**config.mk**
```make
export PLATFORM = asap7
export DESIGN_NAME = column
export DESIGN_NICKNAME = d
export VERILOG_FILES = /design/src/rtl/column.sv
export SDC_FILE = /design/constraint.sdc
export NUM_CORES = 1
export LEC_CHECK = 0
export ABC_AREA = 1
export BUFFER_PORTS_ARGS = -buffer_cell BUFx3_ASAP7_75t_R
export CAP_MARGIN = 40
export CORE_ASPECT_RATIO = 1.4
export CORE_UTILIZATION = 50
export CORNER = TC
export DETAILED_ROUTE_END_ITERATION = 10
export PLACE_DENSITY = 0.8
export RECOVER_POWER = 50
export SLEW_MARGIN = 0
export SYNTH_ARGS = -nofsm -noshare
export SYNTH_HDL_FRONTEND = slang
export SYNTH_SLANG_ARGS = --single-unit
```
**constraint.sdc**
```tcl
# times in ps, capacitances in fF
create_clock -name clk -period 245 [get_ports clk]
set_input_delay 49 -clock clk [delete_from_list [all_inputs] [get_ports clk]]
set_output_delay 49 -clock clk [all_outputs]
set_load 1 [all_outputs]
```
**src/rtl/column.sv**
```systemverilog
// Single 16-row column of a drop-piece game: rows 0..14 hold pieces, row 15 shows the cursor.
// Define COLUMN_DROP_ANIM_EN to animate each piece falling from row 14; otherwise pieces land in one edge.
module column (
    input  logic        clk,
    input  logic        RST,
    input  logic        player,
    input  logic        placement,
    input  logic        dropping,
    output logic [15:0] RedPixels,
    output logic [15:0] GrnPixels
);

    logic [14:0] r_red;
    logic [14:0] r_grn;
    logic [3:0]  r_height;
    logic        w_full;
    logic [14:0] w_slot;
    logic [14:0] w_fall_red;
    logic [14:0] w_fall_grn;

    assign w_full = (r_height == 4'd15);
    assign w_slot = 15'd1 << r_height;

`ifdef COLUMN_DROP_ANIM_EN
    typedef enum logic {IDLE, FALLING} state_t;

    state_t      r_state;
    logic [3:0]  r_pos;
    logic        r_colour;

    always_ff @(posedge clk) begin
        if (RST) begin
            r_red    <= '0;
            r_grn    <= '0;
            r_height <= '0;
            r_state  <= IDLE;
            r_pos    <= '0;
            r_colour <= 1'b0;
        end else begin
            case (r_state)
                IDLE: begin
                    if (placement && !w_full) begin
                        r_colour <= player;
                        r_pos    <= 4'd14;
                        r_state  <= FALLING;
                    end
                end
                FALLING: begin
                    // Landing happens on the edge the piece already sits on the lowest free row.
                    if (r_pos == r_height) begin
                        if (r_colour)
                            r_grn <= r_grn | w_slot;
                        else
                            r_red <= r_red | w_slot;
                        r_height <= r_height + 4'd1;
                        r_state  <= IDLE;
                    end else begin
                        r_pos <= r_pos - 4'd1;
                    end
                end
                default: r_state <= IDLE;
            endcase
        end
    end

    assign w_fall_red = (r_state == FALLING && !r_colour) ? (15'd1 << r_pos) : '0;
    assign w_fall_grn = (r_state == FALLING &&  r_colour) ? (15'd1 << r_pos) : '0;
`else
    always_ff @(posedge clk) begin
        if (RST) begin
            r_red    <= '0;
            r_grn    <= '0;
            r_height <= '0;
        end else if (placement && !w_full) begin
            if (player)
                r_grn <= r_grn | w_slot;
            else
                r_red <= r_red | w_slot;
            r_height <= r_height + 4'd1;
        end
    end

    assign w_fall_red = '0;
    assign w_fall_grn = '0;
`endif

    assign RedPixels = {dropping & ~player, r_red | w_fall_red};
    assign GrnPixels = {dropping &  player, r_grn | w_fall_grn};

endmodule

```
# After elaboration in Yosys (flattened, before gate mapping)
# Index checks and enable logic that the tools add are counted.
# op_classes
add_sub_neg	1
n_eq_ne	1
n_shift	1
bitwise	5
reduce_logical	4
# op_table
operator	n
15-bit OR	2
1-bit by 4-bit left shift with 15-bit output, first input constant	1
4-bit by 1-bit adder with 4-bit output, second input constant	1
4-bit equality test, second input constant	1
2-bit AND reduction	2
1-bit AND	2
1-bit logical AND	1
1-bit logical NOT	1
1-bit NOT	1
# totals
reg_bits	34
word_cells	15

# Longest topological paths before layout
# Gate-level depths: netlist of run 1.
# logic_depth
depth_word	4
depth_mapped	6
mapped_depth_nobuf	5

# Worst setup path before layout of run 1
# No wires, ideal clock.
# synth_timing
path_kind	input-to-output
start	input port player
end	output port RedPixels[15]
t_arrival_ps	168.8
required_ps	196.0
path_slack_ps	27.2
stages	4
n_path_buf	2
cell_sequence	BUFx3 -> INVx2 -> BUFx3 -> AND2x2
# synth_between
elab_chain_cells	2
# synth_rtl
element	line	text
start, declared	6	input logic player,
1-bit NOT	87	assign RedPixels = {dropping & ~player, r_red | w_fall_red};
1-bit AND	87	
end, declared	9	output logic [15:0] RedPixels,
# Every way passes these cells.

# Worst setup path in the final report of run 1
# layout_timing
start	register r_height[0]
end	register r_red[13]
# layout_between
elab_chain_cells	4
word_cells_on_any_way	6
classes_between	1 x eq/ne; 1 x shift; 1 x bitwise; 3 x reduce/logical
# layout_rtl
element	line	text
start, declared	15	logic [3:0] r_height;
start signal, assigned	79	r_height <= r_height + 4'd1;
4-bit equality test	21	assign w_full = (r_height == 4'd15);
1-bit logical NOT	74	end else if (placement && !w_full) begin
1-bit logical AND	74	
2-bit AND reduction (no line)	n/a	
end signal, assigned	78	r_red <= r_red | w_slot;
end, declared	13	logic [14:0] r_red;
# Parallel ways exist; a longest one is shown, timed or not.
# A chain may end at the register's enable or synchronous reset.

==> metrics.log, run 1 <==
[metrics] number of top-level pins: 37
[metrics] proportion of netlist area held by the largest area contributor: just under 40%
[metrics] crit-path max FO: 12
[metrics] timing-limited maximum frequency: 4440 MHz
[metrics] switching power: 0.0764 mW
[metrics] run status: finished clean
[metrics] Hold/Removal Path Class: in -> reg
[metrics] cell with the most instances after synthesis: INVx1_ASAP7_75t_R
[metrics] total number of yosys warnings: 1
[metrics] Worst Hold Depth: 3
[metrics] max-capacitance violation count: 0
[metrics] TritonCTS clock tree: built
[metrics] delay of the slowest critical-path stage: around 70 ps
[metrics] logic gate share of total power: 13.3%
[metrics] die boundary height: roughly 10 um
[metrics] category of the worst setup path capture point: flop
[metrics] Clock Tree Root: BUFx2_ASAP7_75t_R
[metrics] Max transition margin: 70.2%
[metrics] routed vias: between 1k and 1.5k
[metrics] VDD IR max: approximately 2400 uV
[metrics] Hold Fails Final Rpt: 0
[metrics] detailed-route DRC error count: 0
[metrics] Reg-to-Reg End: r_red[13]
[metrics] Post-CTS Repair Setup Buffers: 0
[metrics] Mapped Avg Cell Area: 0.139 um^2
[metrics] arithmetic-cell share of the synthesized area counting full adders, half adders and majority gates: 0%
[metrics] Post-Route WL: ~360 um
[metrics] total of hold buffers inserted after clock tree synthesis: 0
[metrics] Tightest Pin Transition: roughly 95 ps
[metrics] data arrival time of the worst path: between 200 and 300 ps
[metrics] LEAKAGE: 25.2 nW
[metrics] number of buffers inserted during clock tree synthesis: 5
[metrics] clock edge transition at the registers on the reported setup and hold paths: roughly 30 ps
[metrics] beginning of the worst register-to-register path: r_height[0]
[metrics] dominant delay contributor by cell family on the critical path: flip-flops
[metrics] fraction of layout cells with a size suffix above 1: between 20% and 30%
[metrics] type of the setup path with the least slack: reg -> reg
[metrics] startpoint class of the critical path: flop
[metrics] area share of xor/xnor cells in the synthesized design: less than 1%
[metrics] critical-path cell with the highest stage delay: DFFHQNx1_ASAP7_75t_R
[metrics] WL/cell: ~1.3 um
[metrics] simple-gate area share of the yosys netlist: ~30%
[metrics] overall die width: about 8 um
[metrics] fill cell count: roughly 260
[metrics] synthesized net count: between 150 and 200
[metrics] vias per cell: 5.31
[metrics] main combinational cell family by area after synthesis: simple AND/OR/NAND/NOR gates
[metrics] vias in the first global route: about 1.4k
[metrics] number of placed instances, taps included: between 200 and 300
[metrics] drt initial violations: 27
[metrics] dominant register cell in the synthesized netlist: DFFHQNx1_ASAP7_75t_R
[metrics] clk sink count: 34
[metrics] combined global-route utilization of all metal layers: between 5 and 6%
[metrics] post-synthesis compound-gate area fraction: 16.3%
[metrics] total overflow reported by the global router: 0
[metrics] Initial Utilization: a little over half
[metrics] fin crit period: approximately 230 ps
[metrics] cells along the critical path: NOR2x1, AOI21x1, BUFx3, NAND3x1, AOI21x1
[metrics] share of power burned in registers: between 50% and 60%
[metrics] row count: 30
[metrics] dominant cell type by area after synthesis: DFFHQNx1_ASAP7_75t_R
[metrics] placer's final routability congestion estimate: around 0.49
[metrics] area growth from synthesis to layout: 16.1%
[metrics] data required time of the critical path: around 280 ps
[metrics] internal power: 0.208 mW
[metrics] async set-or-reset flop fraction in the synthesized netlist: 0%
[metrics] R2R Setup Slk: just under 20 ps
[metrics] worst-case reg-to-reg path depth: 5
[metrics] largest net degree at the start of global routing: 24
[metrics] Detailed Place HPWL: around 290 um
[metrics] part of the power in the clock network: ~27%
[metrics] H-tree levels: 2
[metrics] Synth Register Bits: 34
[metrics] instance count of the mapped netlist: approximately 180
[metrics] setup repair after global routing missed its margin: no
[metrics] cell types with the largest area share after synthesis: DFFHQNx1_ASAP7_75t_R (39%), NAND3x1_ASAP7_75t_R (20%), AOI21x1_ASAP7_75t_R (15%)
[metrics] Resize count post-CTS: 0
[metrics] Die Area: between 80 and 90 um^2
[metrics] Pwr per Cell Area: 9640 nW/um^2
[metrics] worst path buffer plus inverter count: 1
[metrics] antenna violation net count after detailed routing: 0
[metrics] fin worst setup slack: between 15 and 20 ps
[metrics] antenna diode count: 0
[metrics] wire length of the first global-routing pass: 616 um
[metrics] destination of the worst hold path: r_height[2]
[metrics] post-synthesis instance area: roughly 25 um^2
[metrics] post-layout net count: about 230
[metrics] insertion delay of the later-clocked pin in the worst-skew pair: ~50 ps
[metrics] Clock Path Buffers: 2
[metrics] DRT Pass-1 Iters: 2
[metrics] final worst path period share: between 90 and 100%
[metrics] worst setup slack before clock tree synthesis: around 29 ps
[metrics] clk_skew: roughly 4.2 ps
[metrics] post-route worst hold slack: roughly 34 ps
[metrics] synth cell count leaders: INVx1_ASAP7_75t_R (37), DFFHQNx1_ASAP7_75t_R (34), AOI21x1_ASAP7_75t_R (32), NAND3x1_ASAP7_75t_R (32), NOR2x1_ASAP7_75t_R (15)
[metrics] core area: ~49 um^2
[metrics] library cell appearing most often on the critical path: AOI21x1_ASAP7_75t_R
[metrics] number of cells on the critical path: 5
[metrics] non-filler cells in the finished layout: 282
[metrics] launch instance of the worst min-delay path: placement
[metrics] setup-violating endpoint count in the final report: 0
[metrics] switching fraction of total power: between 20 and 30%
[metrics] number of port buffers: 36
[metrics] setup tns final: 0 ps
[metrics] max-slew violation total from the final report: 0
[metrics] Seq/Total Area, Yosys: approximately 40%
[metrics] post-synthesis cell type count: 20
## area by class of cell
| class | instances | area [um^2] | area share, % |
|---|---|---|---|
| clock buffer | 7 | 0.510 | 1.73 |
| multi-input combinational | 96 | 12.0 | 40.5 |
| timing repair buffer | 46 | 3.67 | 12.4 |
| sequential | 34 | 9.91 | 33.6 |
| inverter | 39 | 1.74 | 5.87 |
| tap | 60 | 1.75 | 5.92 |
## metrics by stage
| stage | power (mW) | utilization [%] | area (um^2) |
|---|---|---|---|
| 2_1_floorplan | 0.212 | - | 25.4 |
| 4_1_cts | 0.288 | 61.8 | 30.0 |
| 3_5_place_dp | 0.216 | 60.8 | 29.5 |
| 5_1_grt | 0.292 | 60.8 | 29.5 |
| 3_3_place_gp | 0.216 | 60.8 | 29.5 |
| 6_report | 0.285 | 60.8 | 29.5 |
## tightest hold or removal path, cell delays in order
cell and delay, ps:
BUFx3_ASAP7_75t_R 14, NAND2x1_ASAP7_75t_R 13, OA21x2_ASAP7_75t_R 26
## sequential cells by signal, indices dropped and copies added, names as in the netlist
signal    count
r_red        15
r_height      4
r_grn        15
## metal layers
| metal | track usage, % | vias up | wire [um] |
|---|---|---|---|
| M1 | - | 644 | - |
| M2 | 10.4 | 762 | 129 |
| M3 | 11.8 | 63 | 186 |
| M4 | 2.48 | 28 | 20 |
| M5 | 3.09 | 0 | 20 |
| M6 | 0 | 0 | 0 |
| M7 | 0 | - | 0 |
## cell usage in the layout, fill, tap and decap left out
cell / n
AND2x2_ASAP7_75t_R: 2
AND4x2_ASAP7_75t_R: 1
AO21x1_ASAP7_75t_R: 1
AOI21x1_ASAP7_75t_R: 32
BUFx2_ASAP7_75t_R: 35
BUFx3_ASAP7_75t_R: 17
BUFx6f_ASAP7_75t_R: 1
DFFHQNx1_ASAP7_75t_R: 34
INVx1_ASAP7_75t_R: 38
INVx3_ASAP7_75t_R: 1
NAND2x1_ASAP7_75t_R: 6
NAND3x1_ASAP7_75t_R: 32
NOR2x1_ASAP7_75t_R: 16
NOR2x2_ASAP7_75t_R: 1
NOR3x1_ASAP7_75t_R: 1
OA211x2_ASAP7_75t_R: 1
OA21x2_ASAP7_75t_R: 2
XOR2x2_ASAP7_75t_R: 1
## worst max-delay path by stage
| stage | slack (ps) | end | start |
|---|---|---|---|
| finish | 20 | r_red[13] | r_height[0] |
| global route | 8 | r_red[13] | r_height[0] |
| CTS | 25 | r_red[4] | r_height[0] |
| detailed placement | 29 | r_grn[12] | r_height[0] |
| global placement | 29 | r_grn[12] | r_height[0] |
| floorplan | 27 | RedPixels[15] | player |
## cells by family after synthesis
logic type / Yosys count
simple gates: 59
compound gates: 36
flops: 34
buf+inv: 53
xor+xnor: 1
## power groups by stage
| stage | clock network [mW] | logic (mW) | registers (mW) |
|---|---|---|---|
| 3_5_place_dp | 0 | 0.0388 | 0.177 |
| 3_3_place_gp | 0 | 0.0387 | 0.177 |
| 5_1_grt | 0.0835 | 0.0395 | 0.169 |
| 2_1_floorplan | 0 | 0.0363 | 0.176 |
| 4_1_cts | 0.0797 | 0.0389 | 0.170 |
| 6_report | 0.0777 | 0.0378 | 0.169 |
Power figures use the tool's default switching activity.
==> run 2, diff against run 1 <==
--- a/config.mk
+++ b/config.mk
@@ -8,11 +8,13 @@
 export ABC_AREA = 1
 export BUFFER_PORTS_ARGS = -buffer_cell BUFx3_ASAP7_75t_R
 export CAP_MARGIN = 40
+export CELL_PAD_IN_SITES_DETAIL_PLACEMENT = 1
+export CELL_PAD_IN_SITES_GLOBAL_PLACEMENT = 1
 export CORE_ASPECT_RATIO = 1.4
-export CORE_UTILIZATION = 50
+export CORE_UTILIZATION = 44
 export CORNER = TC
 export DETAILED_ROUTE_END_ITERATION = 10
-export PLACE_DENSITY = 0.8
+export PLACE_DENSITY = 0.87
 export RECOVER_POWER = 50
 export SLEW_MARGIN = 0
 export SYNTH_ARGS = -nofsm -noshare
==> metrics.log, run 2 (synthesized netlist as in run 1, its figures left out) <==
[metrics] cells along the critical path: NOR2x1, AOI21x1, BUFx3, NAND3x1, AOI21x1
[metrics] vias per cell: 5.15 (-3.0%)
[metrics] fraction of layout cells with a size suffix above 1: 28.3% (+0.32 points)
[metrics] TritonCTS clock tree: built
[metrics] setup repair after global routing missed its margin: no
[metrics] clk sink count: 34 (unchanged)
[metrics] library cell appearing most often on the critical path: AOI21x1_ASAP7_75t_R
[metrics] startpoint class of the critical path: flop
[metrics] fill cell count: 428 (+65%)
[metrics] routed vias: 1,488 (-0.60%)
[metrics] critical-path cell with the highest stage delay: DFFHQNx1_ASAP7_75t_R
[metrics] dominant delay contributor by cell family on the critical path: flip-flops
[metrics] Post-CTS Repair Setup Buffers: 0 (unchanged)
[metrics] Total Power: 0.311 mW (+9.1%)
[metrics] layer with the highest usage: M3
[metrics] detailed-route DRC error count: 0 (unchanged)
[metrics] crit-path max FO: 14 (+2)
[metrics] M4 capacity usage during global routing: 2.40% (-0.083 points)
[metrics] number of port buffers: 36 (unchanged)
[metrics] Clock Path Buffers: 2 (unchanged)
[metrics] Post-Route WL: 402 um (+13%)
[metrics] biggest regs: r_grn (15), r_red (15), r_height (4)
[metrics] Resize count post-CTS: 0 (unchanged)
[metrics] delay of the slowest critical-path stage: 71 ps (about the same)
[metrics] number of placed instances, taps included: 281 (+2.2%)
[metrics] sequential cell area: 9.91 um^2 (unchanged)
[metrics] Detailed Place HPWL: 325 um (+10%)
[metrics] VDD IR max: 2210 uV (-7.4%)
[metrics] max-capacitance violation count: 0 (unchanged)
[metrics] post-route worst hold slack: 29.2 ps (-5.13 ps)
[metrics] Hold/Removal Path Class: in -> reg
[metrics] Initial Utilization: 44.8% (-7.6 points)
[metrics] clock edge transition at the registers on the reported setup and hold paths: 32 ps (+2 ps)
[metrics] placer's final routability congestion estimate: 0.483 (-0.54%)
[metrics] die boundary height: 11.0 um (+5.3%)
[metrics] wire length of the first global-routing pass: 674 um (+9.4%)
[metrics] Hold Fails Final Rpt: 0 (unchanged)
[metrics] DRT Pass-1 Iters: 3 (+1)
[metrics] non-filler cells in the finished layout: 289 (+2.5%)
[metrics] most frequent cells in the layout: INVx1_ASAP7_75t_R (38), DFFHQNx1_ASAP7_75t_R (34), BUFx2_ASAP7_75t_R (33), NAND3x1_ASAP7_75t_R (32), AOI21x1_ASAP7_75t_R (32)
[metrics] setup tns final: 0 ps (unchanged)
[metrics] final core area utilization: 52.8% (-8.0 points)
[metrics] timing-limited maximum frequency: 4330 MHz (-2.5%)
[metrics] total overflow reported by the global router: 0 (unchanged)
[metrics] number of buffers inserted during clock tree synthesis: 5 (unchanged)
[metrics] Pwr per Cell Area: 10,400 nW/um^2 (+7.5%)
[metrics] largest net degree at the start of global routing: 21 (-13%)
[metrics] overall die width: 8.43 um (+5.0%)
[metrics] fin crit period: 231 ps (+5.69 ps)
[metrics] antenna violation net count after detailed routing: 0 (unchanged)
[metrics] number of top-level pins: 37 (unchanged)
[metrics] LEAKAGE: 25.7 nW (+2.2%)
[metrics] row count: 33 (+10%)
[metrics] combined global-route utilization of all metal layers: 5.84% (+0.14 points)
[metrics] multi-input gate area in the final layout: 12.0 um^2 (unchanged)
[metrics] Tightest Pin Transition: 85.4 ps (-9.87 ps)
[metrics] area growth from synthesis to layout: 17.8%
[metrics] WL/cell: 1.39 um (+10%)
[metrics] worst path buffer plus inverter count: 1 (unchanged)
[metrics] drt initial violations: 25 (-7.4%)
[metrics] M3 track utilization from global routing: 12.0% (+0.13 points)
[metrics] H-tree levels: 2 (unchanged)
[metrics] insertion delay of the later-clocked pin in the worst-skew pair: 52 ps (+3 ps)
[metrics] vias in the first global route: 1,581 (+9.9%)
[metrics] leading cell type in the layout, fill and taps excluded: INVx1_ASAP7_75t_R
[metrics] run status: finished clean
[metrics] setup-violating endpoint count in the final report: 0 (unchanged)
[metrics] clk_skew: 4.54 ps (+0.353 ps)
[metrics] final worst path period share: 94.3% (+2.3 points)
[metrics] max-slew violation total from the final report: 0 (unchanged)
[metrics] Max transition margin: 73.3% (+3.1 points)
[metrics] core area: 56.8 um^2 (+17%)
[metrics] Clock Tree Root: BUFx2_ASAP7_75t_R
[metrics] global routing M2 resource utilization: 11.0% (+0.53 points)
[metrics] data required time of the critical path: 283 ps (+2 ps)
[metrics] category of the worst setup path capture point: flop
[metrics] total of hold buffers inserted after clock tree synthesis: 0 (unchanged)
[metrics] type of the setup path with the least slack: reg -> reg
[metrics] data arrival time of the worst path: 269 ps (+8 ps)
[metrics] antenna diode count: 0 (unchanged)
[metrics] Die Area: 92.7 um^2 (+11%)
[metrics] post-layout net count: 227 (unchanged)
## run 2: final timing paths
path          startpoint  endpoint  slack (ps)  cells after the start
max          r_height[0]  r_red[0]          14                      5
min                  RST  r_grn[9]          29                      2
max reg2reg  r_height[0]  r_red[0]          14                      5
min reg2reg     r_grn[9]  r_grn[9]          53                      1
## run 2: where the power goes
group	internal [mW]	switching, mW	total, mW
Clock	0.0490	0.0543	0.103
Combinational	0.0124	0.0256	0.0380
Sequential	0.167	0.00240	0.169
Total	0.228	0.0823	0.311
## run 2: per-stage QoR
step	setup WS [ps]	area, um^2
floorplan	27.2	25.4
global placement	28.9	29.7
detailed placement	24.7	29.7
CTS	19.9	30.4
global route	5.04	30.0
finish	13.9	30.0
## run 2: routing by layer
| layer | share of wire (%) | wire (um) |
|---|---|---|
| M6 | 0 | 0 |
| M3 | 53 | 212 |
| M4 | 6.2 | 25 |
| M5 | 5.7 | 23 |
| M7 | 0 | 0 |
| M2 | 35 | 141 |
## run 2: cell type report
class	count	area share, %
Multi-Input combinational cell	96	39.9
Inverter	39	5.79
Timing Repair Buffer	46	12.3
Tap cell	66	6.42
Sequential cell	34	33.1
Clock buffer	8	2.53
==> run 3, diff against run 2 <==
--- a/config.mk
+++ b/config.mk
@@ -11,11 +11,12 @@
 export CELL_PAD_IN_SITES_DETAIL_PLACEMENT = 1
 export CELL_PAD_IN_SITES_GLOBAL_PLACEMENT = 1
 export CORE_ASPECT_RATIO = 1.4
-export CORE_UTILIZATION = 44
+export CORE_UTILIZATION = 40
 export CORNER = TC
 export DETAILED_ROUTE_END_ITERATION = 10
-export PLACE_DENSITY = 0.87
+export PLACE_DENSITY = 0.83
 export RECOVER_POWER = 50
+export REMOVE_ABC_BUFFERS = 1
 export SLEW_MARGIN = 0
 export SYNTH_ARGS = -nofsm -noshare
 export SYNTH_HDL_FRONTEND = slang
==> constraint.sdc (replaced) <==
# times in ps, capacitances in fF
create_clock -name clk -period 203 [get_ports clk]
set_input_delay 40.6 -clock clk [delete_from_list [all_inputs] [get_ports clk]]
set_output_delay 40.6 -clock clk [all_outputs]
set_load 1 [all_outputs]
==> metrics.log, run 3 (synthesized netlist as in run 1, its figures left out) <==
[metrics] total overflow reported by the global router: 0 (unchanged)
[metrics] Clock Path Buffers: 2 (unchanged)
[metrics] multi-input gate area in the final layout: 14.6 um^2 (+22%)
[metrics] Hold Fails Final Rpt: 0 (unchanged)
[metrics] combined global-route utilization of all metal layers: 5.46% (-0.37 points)
[metrics] first element of the critical path: r_height[2]
[metrics] clk sink count: 34 (unchanged)
[metrics] drt initial violations: 19 (-24%)
[metrics] largest net degree at the start of global routing: 21 (unchanged)
[metrics] number of top-level pins: 37 (unchanged)
[metrics] number of cells on the critical path: 7 (+2)
[metrics] Initial Utilization: 41.4% (-3.4 points)
[metrics] core area: 61.5 um^2 (+8.3%)
[metrics] fin worst setup slack: -7.39 ps (-21.3 ps)
[metrics] fill cell count: 406 (-5.1%)
[metrics] final core area utilization: 58.3% (+5.5 points)
[metrics] Post-Route WL: 522 um (+30%)
[metrics] setup repair after global routing missed its margin: yes
[metrics] detailed-route DRC error count: 0 (unchanged)
[metrics] routed vias: 1,711 (+15%)
[metrics] overall die width: 8.74 um (+3.7%)
[metrics] WL/cell: 1.68 um (+21%)
[metrics] Max transition margin: 73.5% (+0.23 points)
[metrics] cells along the critical path: NOR2x2, AOI21x1, BUFx3, BUFx6f, BUFx12f, NAND3x2, AOI21x1
[metrics] startpoint class of the critical path: flop
[metrics] TritonCTS clock tree: built
[metrics] leading cell type in the layout, fill and taps excluded: BUFx3_ASAP7_75t_R
[metrics] category of the worst setup path capture point: flop
[metrics] number of port buffers: 36 (unchanged)
[metrics] clk_skew: 5.43 ps (+0.890 ps)
[metrics] vias in the first global route: 1,638 (+3.6%)
[metrics] setup-violating endpoint count in the final report: 24 (+24)
[metrics] Total Power: 0.402 mW (+29%)
[metrics] launch instance of the worst min-delay path: RST
[metrics] LEAKAGE: 34.7 nW (+35%)
[metrics] wire length of the first global-routing pass: 702 um (+4.2%)
[metrics] Worst Hold Depth: 2 (unchanged)
[metrics] dominant delay contributor by cell family on the critical path: flip-flops
[metrics] fin crit period: 210 ps (-20.7 ps)
[metrics] clock edge transition at the registers on the reported setup and hold paths: 33 ps (about the same)
[metrics] placer's final routability congestion estimate: 0.492 (+1.9%)
[metrics] die boundary height: 11.4 um (+4.0%)
[metrics] data required time of the critical path: 252 ps (-30 ps)
[metrics] type of the setup path with the least slack: reg -> reg
[metrics] most frequent cells in the layout: BUFx3_ASAP7_75t_R (52), INVx1_ASAP7_75t_R (33), AOI21x1_ASAP7_75t_R (32), DFFHQNx1_ASAP7_75t_R (32), NAND3x1_ASAP7_75t_R (19)
[metrics] Tightest Pin Transition: 84.7 ps (-0.734 ps)
[metrics] row count: 34 (+3.0%)
[metrics] post-layout net count: 246 (+8.4%)
[metrics] antenna diode count: 0 (unchanged)
[metrics] antenna violation net count after detailed routing: 0 (unchanged)
[metrics] biggest regs: r_grn (15), r_red (15), r_height (4)
[metrics] crit-path max FO: 5 (-9)
[metrics] sequential cell area: 9.94 um^2 (+0.29%)
[metrics] Pwr per Cell Area: 11,200 nW/um^2 (+8.3%)
[metrics] fraction of layout cells with a size suffix above 1: 48.8% (+21 points)
[metrics] worst-case reg-to-reg path depth: 7 (+2)
[metrics] H-tree levels: 2 (unchanged)
[metrics] area growth from synthesis to layout: 40.8%
[metrics] beginning of the worst register-to-register path: r_height[2]
[metrics] Clock Tree Root: BUFx2_ASAP7_75t_R
[metrics] data arrival time of the worst path: 260 ps (-9 ps)
[metrics] insertion delay of the later-clocked pin in the worst-skew pair: 53 ps (about the same)
[metrics] Detailed Place HPWL: 325 um (about the same)
[metrics] max-capacitance violation count: 0 (unchanged)
[metrics] Hold/Removal Path Class: in -> reg
[metrics] delay of the slowest critical-path stage: 77 ps (+6 ps)
[metrics] library cell appearing most often on the critical path: AOI21x1_ASAP7_75t_R
[metrics] number of buffers inserted during clock tree synthesis: 5 (unchanged)
[metrics] VDD IR max: 2540 uV (+15%)
[metrics] post-route worst hold slack: 20.4 ps (-8.87 ps)
[metrics] worst path buffer plus inverter count: 3 (+2)
[metrics] max-slew violation total from the final report: 0 (unchanged)
[metrics] final worst path period share: 104% (+9.3 points)
[metrics] DRT Pass-1 Iters: 2 (-1)
[metrics] timing-limited maximum frequency: 4750 MHz (+9.8%)
[metrics] setup tns final: -96.9 ps (-96.9 ps)
[metrics] run status: complete, but fails checks
[metrics] total of hold buffers inserted after clock tree synthesis: 0 (unchanged)
[metrics] failing checks: negative setup slack
[metrics] Die Area: 100 um^2 (+7.9%)
[metrics] critical-path cell with the highest stage delay: DFFHQNx2_ASAP7_75t_R
[metrics] vias per cell: 5.52 (+7.2%)
## run 3: final cells by class
cell class	instances	area share (%)
Multi-Input combinational cell	96	40.7
Sequential cell	34	27.8
Timing Repair Buffer	65	18.8
Tap cell	68	5.54
Inverter	39	5.09
Clock buffer	8	2.12
## run 3: final timing paths
kind / end / slack [ps]
min reg2reg: r_grn[0] / 52
max reg2reg: r_red[2] / -7
min: r_grn[6] / 20
max: r_red[2] / -7
## run 3: per-stage QoR
| stage | cell area [um^2] | setup WS, ps | instances |
|---|---|---|---|
| after detailed placement | 30.3 | -1.73 | 287 |
| final | 35.8 | -7.39 | 310 |
| after global routing | 35.8 | -15.3 | 310 |
| after global placement | 30.3 | -1.12 | 287 |
| after CTS | 31.2 | -1.92 | 296 |
| after floorplan | 23.7 | -157 | 169 |
## run 3: per-layer routing
metal	GRT usage [%]	wire length [um]	share of wire, %	vias to the layer above
M1	-	-	-	670
M5	3.06	24	4.6	0
M7	0	0	0	-
M6	0	0	0	0
M2	10.1	188	36	959
M3	11.8	285	55	56
M4	1.60	23	4.4	26
## run 3: timing repair
action | in CTS | in global routing
setup buffers | 1 | 10
resized for setup | 1 | 53
cloned | 0 | 4
setup endpoints to repair | 28 | 30
pin swaps | 1 | 19
## run 3: power breakdown
part | switching [mW] | total [mW] | leakage, nW | internal [mW]
sequential | 0.00332 | 0.205 | 7.57 | 0.201
combinational | 0.0441 | 0.0728 | 26.3 | 0.0287
clock | 0.0653 | 0.124 | 0.853 | 0.0592
total | 0.113 | 0.402 | 34.7 | 0.289
